**config.mk**
```make
export PLATFORM = ihp-sg13g2
export DESIGN_NAME = encoder_nbit_seq
export DESIGN_NICKNAME = d
export VERILOG_FILES = /design/src/rtl/encoder_nbit_seq.sv
export SDC_FILE = /design/constraint.sdc
export NUM_CORES = 1
export LEC_CHECK = 0
export ABC_AREA = 1
export BUFFER_PORTS_ARGS = -buffer_cell sg13g2_buf_2
export CAP_MARGIN = 15
export CORE_ASPECT_RATIO = 0.75
export CORE_MARGIN = 22
export CORE_UTILIZATION = 39
export CTS_CLUSTER_DIAMETER = 150
export DETAILED_ROUTE_END_ITERATION = 10
export GPL_TIMING_DRIVEN = 0
export PLACE_DENSITY = 0.65
export SLEW_MARGIN = 20
export SYNTH_ARGS = -nofsm -noshare
export SYNTH_HDL_FRONTEND = slang
export SYNTH_SLANG_ARGS = --single-unit
```
**constraint.sdc**
```tcl
create_clock -name clk -period 1.1 [get_ports clk]
set_input_delay 0 -clock clk [delete_from_list [all_inputs] [get_ports clk]]
set_output_delay 0 -clock clk [all_outputs]
set_load 0.01 [all_outputs]
```
**src/rtl/encoder_nbit_seq.sv**
```systemverilog
// encoder_nbit_seq: captures a 2**N-bit request vector and emits each set-bit index, lowest first, one per valid&ready handshake; ports clk, reset, load, d, ready -> a, valid, busy, done, count
module encoder_nbit_seq #(
  parameter int N = 3
) (
  input  logic                clk,
  input  logic                reset,
  input  logic                load,
  input  logic [(1<<N)-1:0]   d,
  input  logic                ready,
  output logic [N-1:0]        a,
  output logic                valid,
  output logic                busy,
  output logic                done,
  output logic [N:0]          count
);
  localparam int W = 1 << N;
  typedef enum logic {IDLE, SCAN} state_t;
  state_t state, nxt;
  logic [W-1:0] pend, rem;
  logic accept, cap;
  function automatic logic [N-1:0] lowest(input logic [W-1:0] v);
    lowest = '0;
    for (int i = W - 1; i >= 0; i--) if (v[i]) lowest = i[N-1:0];
  endfunction
  function automatic logic [N:0] popcount(input logic [W-1:0] v);
    popcount = '0;
    for (int i = 0; i < W; i++) popcount = popcount + {{N{1'b0}}, v[i]};
  endfunction
  assign accept = state == SCAN && ready;
  assign cap = state == IDLE && load;
  assign rem = pend & ~(W'(1) << a);
  always_ff @(posedge clk)
    if (reset) state <= IDLE;
    else state <= nxt;
  always_comb begin
    nxt = state;
    if (cap && d != '0) nxt = SCAN;
    if (accept && rem == '0) nxt = IDLE;
  end
  always_comb begin
    valid = state == SCAN;
    busy = state == SCAN;
  end
  always_ff @(posedge clk)
    if (reset) begin
      pend <= '0;
      a <= '0;
      count <= '0;
      done <= 1'b0;
    end else begin
      done <= 1'b0;
      if (cap) begin
        pend <= d;
        a <= lowest(d);
        count <= popcount(d);
        done <= d == '0;
      end else if (accept) begin
        pend <= rem;
        a <= lowest(rem);
        count <= rem == '0 ? '0 : count - (N+1)'(1);
        done <= rem == '0;
      end
    end
endmodule

```
==> flow_summary.toml, run 1 <==
[timing]
setup_violations = 9
slew_headroom_pct = 92.2
max_freq_mhz = 820
hold-worst-slack_ps = 31.6
worstMarginPinSlew_ps = 195
layout_setup_ws_ps = -119
post-route-min-period_ps = 1220
fin_crit_sh_pct = 111
rsz0062_at_grt = "true"
final.setup_skew_ps = 7.22
drv_fanout = 0
drv_slew = 0
finalSetupTns_ps = -761
hold_viol_final = 0

[setup_path]
path_max_fanout = 5
path_class = "flop to flop"
crit_path_start_kind = "flop"
regToRegSetupSlack_ps = -120
arrival_ps = 1290
end_kind = "flop"
worstPathRequired_ps = 1170

[outcome]
violations = "negative setup slack"
status = "finished with violations"

[clock_tree]
cts-root-buf = "buf_4"
cts_buffer_depth = 2
cts_tree = "done"
insertion_delay_ps = 190
htree_levels = 2
numCtsBuffers = 5
clkTransAtPathRegs_ps = 40
clock-sinks = 17

[detailed_routing]
wl_um = 5390
wl_metal4_um = 246
wl_per_cell_um = 20.3
drt_first_pass_iters = 4
drtIter0Drc = 108
dr_total_vias = 1465
wl_metal2_um = 2670
viasPerCell = 5.51
ant_nets = 0
drc = 0
metal3RoutedLength_um = 2470

[layout]
drive_gt1_share_pct = 27.1
final_area_um2 = 3060
fin_nets = 277
area_delta_synth_final_pct = 34.6
fin_cells = 266
antenna_cells = 0
postLayoutCoreUtil_pct = 54.2

[grt]
antenna_found_initial = 0
grt_max_degree = 9
grt_pass1_wl_um = 8500
grt_pass1_vias = 1480
grt_overflow = 0
grt_use_total_pct = 5.17

[floorplan]
core_um2 = 5640
dieWidth_um = 132
fp.dieH_um = 110
core.rowCount = 17
start_util_pct = 40.3
tap_cells = 0
dieArea_um2 = 14600
io_pins = 22

[yosys]
yosys-top-cells-area = "dfrbpq_1, nand2_1, nor2_1, a21oi_1, inv_1"
yosysTopAreaCell = "dfrbpq_1"
synthCells = 187
synth_cell_types = 26
ys_warn_count = 1
synth_top_cell_area_share_pct = 36.6
syn_area_per_cell_um2 = 12.2
syn_area_um2 = 2270
ys_seq_area_share_pct = 36.6
synth_seq_cells = 17

[place]
dp_cells = 228
gp_congestion = 0.496
port_buffers = 21
dpl_cell_area_um2 = 2620
post-dp-hpwl_um = 3920

[pwr]
p_leak_nw = 173
power.density_nw_per_um2 = 565
peakVddDrop_v = 0.00423

[worst_hold_path]
hold_path_class = "primary input to flop"

[job]
drv_cap = 0
-- Yosys cell counts --
library cell	count
nand3_1	10
a221oi_1	4
xnor2_1	1
nand2b_2	2
tiehi	1
nand2_2	3
a21oi_2	2
nor2b_2	1
inv_2	2
nor3_2	1
dfrbpq_1	17
a21o_1	3
nand2_1	25
a21oi_1	19
a22oi_1	7
nor2_1	25
xor2_1	1
nor3_1	1
buf_1	4
nand3b_1	2
o21ai_1	15
nand4_1	1
and2_1	2
nor2b_1	4
nand2b_1	6
inv_1	28
-- metrics by stage --
| step | setup slack (ps) | total power, mW |
|---|---|---|
| finish | -119 | 1.73 |
| global route | -197 | 1.81 |
| CTS | -32.7 | 1.70 |
| detailed placement | -268 | 1.30 |
| global placement | -252 | 1.29 |
| floorplan | 1.12 | 1.18 |
-- flip-flops by register name (all words and copies together) (netlist names) --
name / count
count: 4
pend: 8
a: 3
done: 1
busy: 1
-- worst max-delay path: stages, from the launching register on --
cell and delay (ps):
dfrbpq_2 210, nand2_2 70, buf_1 80, o21ai_1 140, nor2b_2 180, nand2_2 80, nor2_2 70, inv_2 40
nand2_2 70, a21oi_2 50, nor2_2 60, a21oi_2 50
-- final cells by class --
cell class	count	area [um2]
Clock buffer	5	72.6
Buffer	4	29.0
Inverter	30	180
Fill cell	352	2590
Clock inverter	3	16.3
Tie cell	17	123
Multi-Input combinational cell	135	1330
Sequential cell	17	840
Timing Repair Buffer	55	464
-- per-layer routing --
layer | vias up | share of wire (%) | GRT usage, %
Metal4 | 0 | 4.6 | 0.0642
Metal1 | 771 | - | -
Metal5 | - | 0 | 0
Metal2 | 635 | 50 | 12.4
Metal3 | 59 | 46 | 8.68
-- placed cells by master (no fill, tap or decap), drive strengths merged --
| cell type | Yosys | layout |
|---|---|---|
| nor2b | 5 | 5 |
| nor3 | 2 | 2 |
| xnor2 | 1 | 1 |
| nand4 | 1 | 1 |
| xor2 | 1 | 1 |
| buf | 4 | 63 |
| and2 | 2 | 2 |
| o21ai | 15 | 15 |
| nor2 | 25 | 25 |
| a221oi | 4 | 4 |
| nand3b | 2 | 2 |
| nand2b | 8 | 8 |
| a21oi | 21 | 21 |
| inv | 30 | 33 |
| dlygate4sd3 | 0 | 1 |
| a21o | 3 | 3 |
| dfrbpq | 17 | 17 |
| a22oi | 7 | 7 |
| nand2 | 28 | 28 |
| nand3 | 10 | 10 |
| tiehi | 1 | 17 |
-- power breakdown --
group,switching (mW),internal [mW],total [mW]
Clock,0.164,0.175,0.339
Sequential,0.0331,0.906,0.940
Combinational,0.259,0.190,0.448
Total,0.456,1.27,1.73
-- final timing paths --
| kind | endpoint | startpoint | depth (start not counted) |
|---|---|---|---|
| worst max register to register | count[2]$_SDFFE_PP0P_ | a[1]$_SDFFE_PP0P_ | 11 |
| worst min-delay path | pend[6]$_SDFFE_PP0P_ | d[6] | 3 |
| worst max-delay path | count[2]$_SDFFE_PP0P_ | a[1]$_SDFFE_PP0P_ | 11 |
| worst min register to register | a[0]$_SDFFE_PP0P_ | a[0]$_SDFFE_PP0P_ | 2 |
-- what timing repair did --
item,4_1_cts,5_1_grt
setup buffers,25,4
endpoints found under the setup margin,12,17
pin swaps,24,10
resized for setup,26,7
hold buffers,1,0
endpoints found under the hold margin,3,0
-- cell families (layout without fill, tap and decap cells) --
kind of cell | after synthesis | count (layout) | synth area share, %
AND/OR/NAND/NOR | 83 | 83 | 30.7
AO/OA/AOI/OAI | 50 | 50 | 22.4
buffers and inverters | 34 | 97 | 8.62
flip-flops | 17 | 17 | 36.6
XOR/XNOR | 2 | 2 | 1.28
other | 1 | 17 | 0.319
(Power assumes the default switching activity.)
==> run 2, diff against run 1 <==
--- a/config.mk
+++ b/config.mk
@@ -5,8 +5,7 @@
 export SDC_FILE = /design/constraint.sdc
 export NUM_CORES = 1
 export LEC_CHECK = 0
-export ABC_AREA = 1
-export BUFFER_PORTS_ARGS = -buffer_cell sg13g2_buf_2
+export BUFFER_PORTS_ARGS = -buffer_cell sg13g2_buf_1
 export CAP_MARGIN = 15
 export CORE_ASPECT_RATIO = 0.75
 export CORE_MARGIN = 22
@@ -14,7 +13,7 @@
 export CTS_CLUSTER_DIAMETER = 150
 export DETAILED_ROUTE_END_ITERATION = 10
 export GPL_TIMING_DRIVEN = 0
-export PLACE_DENSITY = 0.65
+export PLACE_DENSITY = 0.64
 export SLEW_MARGIN = 20
 export SYNTH_ARGS = -nofsm -noshare
 export SYNTH_HDL_FRONTEND = slang
==> run 2 against run 1 <==
Effect of this change: the flow still finishes with violations (negative setup slack); largest power group unchanged; critical path depth is the same; total power grew 2.9%; hold slack lost 14 ps; register-to-register slack lost 100 ps; worst setup slack lost 100 ps; wire length grew 15%; clock power grew 1%; global-route usage grew 0.20 points; count of clock-buffer cells in the layout is the same; critical endpoint is now count[3]$_SDFFE_PP0P_.
==> flow_summary.toml, run 2 <==
[setup_path]
arrival_ps = 1390
critPathTopFamily = "buffers and inverters"
path_class = "flop to flop"
regToRegSetupSlack_ps = -220
max_stage_delay_ps = 200
cpMaxStageDelayCell = "dfrbpq_2"
path_max_fanout = 4
worstPathRequired_ps = 1170
crit_buf_inv = 4
path_cells = "buf_8, buf_16, mux2_1, o21ai_1, nand4_1, buf_2, nand2_2, buf_1, nor3_1, a221oi_1, nor2_1"
crit_path_start_kind = "flop"
end_kind = "flop"

[detailed_routing]
wl_um = 6180
drc = 0
viasPerCell = 5.94
dr_total_vias = 1599
drtIter0Drc = 85
drt_first_pass_iters = 4
ant_nets = 0
wl_per_cell_um = 23.0

[place]
dp_cells = 245
post-dp-hpwl_um = 4560
gp_congestion = 0.492
port_buffers = 14

[grt]
grtUsagemetal4_pct = 0
grt_pass1_vias = 1660
grtUsagemetal2_pct = 11.6
antenna_found_initial = 0
grt_use_total_pct = 5.38
grt_pass1_wl_um = 10100
grt_max_degree = 9
grt_use_metal3_pct = 10.0
grt_overflow = 0
grt_busiest_layer = "Metal2"

[timing]
fin_crit_sh_pct = 120
final.setup_skew_ps = 4.82
layout_setup_ws_ps = -220
post-route-min-period_ps = 1320
drv_fanout = 0
setup_violations = 9
worstMarginPinSlew_ps = 256
rsz0062_at_grt = "true"
slew_headroom_pct = 89.8
hold_viol_final = 0
drv_slew = 0
max_freq_mhz = 758

[pwr]
power.density_nw_per_um2 = 525
power_mw = 1.78
p_leak_nw = 212
peakVddDrop_v = 0.00713

[clock_tree]
numCtsBuffers = 5
cts_buffer_depth = 2
clock-sinks = 17
htree_levels = 2
cts-root-buf = "buf_4"
clkTransAtPathRegs_ps = 40
insertion_delay_ps = 190
cts_tree = "done"

[layout]
mostFrequentLayoutCell = "buf_1"
fin_nets = 280
biggestRegsByFlops = "pend: 8 flops, count: 4 flops, a: 3 flops"
area_delta_synth_final_pct = 24.3
largest_register_ffs = 8
antenna_cells = 0
layout_common_cells = "buf_1, o21ai_1, nand2_1, a21oi_1"
drive_gt1_share_pct = 14.5
fin_cells = 269
regMostFlops = "pend"

[yosys]
syn_area_um2 = 2720
synthMostInstantiatedCell = "o21ai_1"
ys_warn_count = 1
synthFlopType = "dfrbpq_1"
synthCells = 201
synth_top_cell_area_share_pct = 30.6
yosys-top-cells-area = "dfrbpq_1, o21ai_1, a21oi_1, buf_8, nand2_1"
synth_cell_types = 31
ys_seq_area_share_pct = 30.6
synth_common_cells = "o21ai_1, a21oi_1, nand2_1, dfrbpq_1, nor2_1"
yosysTopAreaCell = "dfrbpq_1"
syn_area_per_cell_um2 = 13.5
synth_seq_cells = 17

[floorplan]
tap_cells = 0
io_pins = 22
core_um2 = 6530
dieWidth_um = 140
dieArea_um2 = 16300
fp.dieH_um = 116
core.rowCount = 18
start_util_pct = 41.6

[worst_hold_path]
hold_path_class = "primary input to flop"

[job]
drv_cap = 0

[outcome]
violations = "negative setup slack"
status = "finished with violations"
run 2: cell count changes in the layout (fill, tap and decap cells not counted), moves of 7 or more:
| cell | previous run | this run |
|---|---|---|
| or2_1 | 0 | 8 |
| buf_1 | 35 | 42 |
| buf_8 | 1 | 9 |
| inv_1 | 26 | 9 |
| o21ai_1 | 15 | 27 |
| nor3_1 | 1 | 9 |
| nor2_2 | 11 | 0 |
| buf_2 | 22 | 3 |
run 2: through the flow:
stage                     util [%]  setup TNS [ps]  setup WS, ps  area, um2  hold WS [ps]
after CTS                     51.1           -1260          -181       3340          5.05
final                         51.8           -1670          -220       3380          17.5
after global routing          51.8           -2370          -315       3380          11.6
after detailed placement      46.6           -3510          -548       3040           208
after global placement        45.0           -2080          -373       2940           141
after floorplan                  -            -275          -106       2840           110
run 2: worst register-to-register path, stage delays in order (launching register included):
cell and delay (ps):
dfrbpq_2 200, buf_8 70, buf_16 70, mux2_1 150, o21ai_1 150, nand4_1 130
buf_2 130, nand2_2 40, buf_1 70, nor3_1 40, a221oi_1 100, nor2_1 50
run 2: where the power goes:
part	switching (mW)	internal (mW)	total, mW
clock	0.168	0.175	0.344
combinational	0.256	0.242	0.498
sequential	0.0351	0.900	0.935
total	0.459	1.32	1.78
run 2: path summary, 6_finish.rpt:
check | start | endpoint | depth (start not counted)
max | a[0]$_SDFFE_PP0P_ | count[3]$_SDFFE_PP0P_ | 11
min | d[4] | pend[4]$_SDFFE_PP0P_ | 3
max reg2reg | a[0]$_SDFFE_PP0P_ | count[3]$_SDFFE_PP0P_ | 11
min reg2reg | pend[7]$_SDFFE_PP0P_ | pend[7]$_SDFFE_PP0P_ | 2
run 2: kinds of logic (layout without fill, tap and decap cells):
group	count (synthesis)	after routing	synth area share, %
xor+xnor	7	7	3.74
flops	17	17	30.6
simple gates	85	85	27.4
buf+inv	21	73	10.7
compound gates	63	63	22.5
mux	7	7	4.80
other cells	1	17	0.267
run 2: layer usage:
metal   part of all wire (%)  wire, um  vias up
Metal1                     -         -      830
Metal2                    45      2770      720
Metal3                    52      3190       47
Metal4                   3.3       206        2
Metal5                  0.23        14        -
run 2: final cells by class:
type,instances,area [um2]
plain buffers,13,247
clock buffers,5,72.6
multi-input cells,162,1630
tie cells,17,123
fillers,409,3150
inverters,8,50.8
repair buffers,44,405
clock inverters,3,16.3
flip-flops and latches,17,840
run 2: what timing repair did:
item,4_1_cts,5_1_grt
hold buffers,0,1
setup buffers,15,2
gates resized for setup,19,7
gates cloned,0,0
setup endpoints to repair,15,15
hold endpoints to repair,0,1
pin swaps,10,12
==> run 3, diff against run 2 <==
--- a/config.mk
+++ b/config.mk
@@ -7,12 +7,11 @@
 export LEC_CHECK = 0
 export BUFFER_PORTS_ARGS = -buffer_cell sg13g2_buf_1
 export CAP_MARGIN = 15
-export CORE_ASPECT_RATIO = 0.75
 export CORE_MARGIN = 22
 export CORE_UTILIZATION = 39
 export CTS_CLUSTER_DIAMETER = 150
 export DETAILED_ROUTE_END_ITERATION = 10
-export GPL_TIMING_DRIVEN = 0
+export GPL_TIMING_DRIVEN = 1
 export PLACE_DENSITY = 0.64
 export SLEW_MARGIN = 20
 export SYNTH_ARGS = -nofsm -noshare
==> run 3 against run 2 <==
Effect of this change: the flow still finishes with violations (negative setup slack); worst setup slack improved by 88 ps; count of clock-buffer cells in the layout did not move; core utilization fell by 2.4 points; total power fell by 3.7%; largest cell class unchanged; largest power group unchanged; highest routed layer is now Metal4.
==> flow_summary.toml, run 3 (synthesis results as in run 2) <==
[place]
dpl_cell_area_um2 = 3130
dp_cells = 274
port_buffers = 21
post-dp-hpwl_um = 4480
gp_congestion = 0.483
dpl_worst_slack_ps = -127

[timing]
drv_fanout = 0
rsz0062_at_grt = "true"
hold_viol_final = 0
max_freq_mhz = 812
worstMarginPinSlew_ps = 177
fin_crit_sh_pct = 112
drv_slew = 0
layout_setup_ws_ps = -132
final.setup_skew_ps = 4.18
post-route-min-period_ps = 1230
slew_headroom_pct = 92.9
finalSetupTns_ps = -662
hold-worst-slack_ps = 36.3
setup_violations = 8

[layout]
biggestRegsByFlops = "pend: 8 flops, count: 4 flops, a: 3 flops"
drive_gt1_share_pct = 8.42
fin_cells = 285
layout_common_cells = "buf_1, o21ai_1, a21oi_1, nand2_1"
postLayoutCoreUtil_pct = 49.4
regMostFlops = "pend"
final_area_um2 = 3260
area_delta_synth_final_pct = 19.7
antenna_cells = 0
largest_register_ffs = 8
nFillCells = 438
mostFrequentLayoutCell = "buf_1"
fin_nets = 296

[detailed_routing]
drtIter0Drc = 91
drc = 0
viasPerCell = 5.60
dr_total_vias = 1596
drt_first_pass_iters = 4
wl_per_cell_um = 19.6
wl_um = 5600
ant_nets = 0

[clock_tree]
htree_levels = 2
numCtsBuffers = 5
cts_buffer_depth = 2
clkTransAtPathRegs_ps = 40
clock-sinks = 17
postCtsHoldBufs = 0
cts-root-buf = "buf_4"
insertion_delay_ps = 190
cts_tree = "done"

[setup_path]
arrival_ps = 1310
path_cells = "mux2_1, o21ai_1, nand4_1, buf_2, buf_1, o21ai_1, nand3_1, and3_1"
worstPathRequired_ps = 1180
cpMostUsedCell = "o21ai_1"
crit_path_start_kind = "flop"
rr_startpoint = "a[0]$_SDFFE_PP0P_"
cpMaxStageDelayCell = "dfrbpq_2"
path_max_fanout = 6
end_kind = "flop"
max_stage_delay_ps = 240
path_class = "flop to flop"
critPathTopFamily = "simple AND/OR/NAND/NOR gates"
cp-startpoint = "a[0]$_SDFFE_PP0P_"
crit_buf_inv = 2

[outcome]
violations = "negative setup slack"
status = "finished with violations"

[grt]
grt_max_degree = 9
grt_pass1_vias = 1633
grt_overflow = 0
grt_use_total_pct = 4.99
antenna_found_initial = 0
grt_pass1_wl_um = 9190

[pwr]
peakVddDrop_v = 0.00491
power_mw = 1.71
p_leak_nw = 215
power.density_nw_per_um2 = 525

[floorplan]
tap_cells = 0
core.rowCount = 21
core_um2 = 6590
dieWidth_um = 128
start_util_pct = 41.3
dieArea_um2 = 16300
fp.dieH_um = 128
io_pins = 22

[job]
drv_cap = 0

[worst_hold_path]
hold_path_class = "primary input to flop"
hp-start = "reset"
==> run 3: changes by cell type in the layout (fill, tap and decap cells not counted), moves of 2 or more <==
| cell | before | now |
|---|---|---|
| inv_1 | 9 | 11 |
| nand2_1 | 19 | 21 |
| a21oi_2 | 4 | 1 |
| buf_2 | 3 | 6 |
| buf_1 | 42 | 65 |
| buf_16 | 2 | 0 |
| buf_8 | 9 | 1 |
| nand2_2 | 3 | 1 |
| a21oi_1 | 19 | 22 |
==> run 3: worst paths after layout <==
| check | slack (ps) | cells after the start | end |
|---|---|---|---|
| hold reg to reg | 370 | 2 | count[3]$_SDFFE_PP0P_ |
| setup / recovery | -130 | 8 | count[1]$_SDFFE_PP0P_ |
| setup reg to reg | -130 | 8 | count[1]$_SDFFE_PP0P_ |
| hold / removal | 40 | 2 | done$_SDFF_PP0_ |
==> run 3: metal layers <==
| metal | up-vias | GRT usage, % | wire (um) |
|---|---|---|---|
| Metal4 | 0 | 0 | 115 |
| Metal1 | 863 | - | - |
| Metal5 | - | 0 | 0 |
| Metal2 | 705 | 12.8 | 2980 |
| Metal3 | 28 | 7.79 | 2510 |
==> run 3: power by group <==
group | internal [mW] | switching (mW)
Combinational | 0.203 | 0.237
Clock | 0.175 | 0.161
Sequential | 0.899 | 0.0352
==> run 3: what timing repair did <==
item | in CTS | in global routing
endpoints found under the setup margin | 9 | 10
pin swaps | 2 | 6
setup buffers | 2 | 1
resized for setup | 2 | 3
==> run 3: cell type report <==
class / instances / area [um2] / area share (%)
clock inverter: 3 / 16.3 / 0.501
tie: 17 / 123 / 3.79
inverter: 8 / 43.5 / 1.34
clock buffer: 5 / 72.6 / 2.23
timing repair buffer: 73 / 564 / 17.3
sequential: 17 / 838 / 25.7
multi-input combinational: 162 / 1600 / 49.1
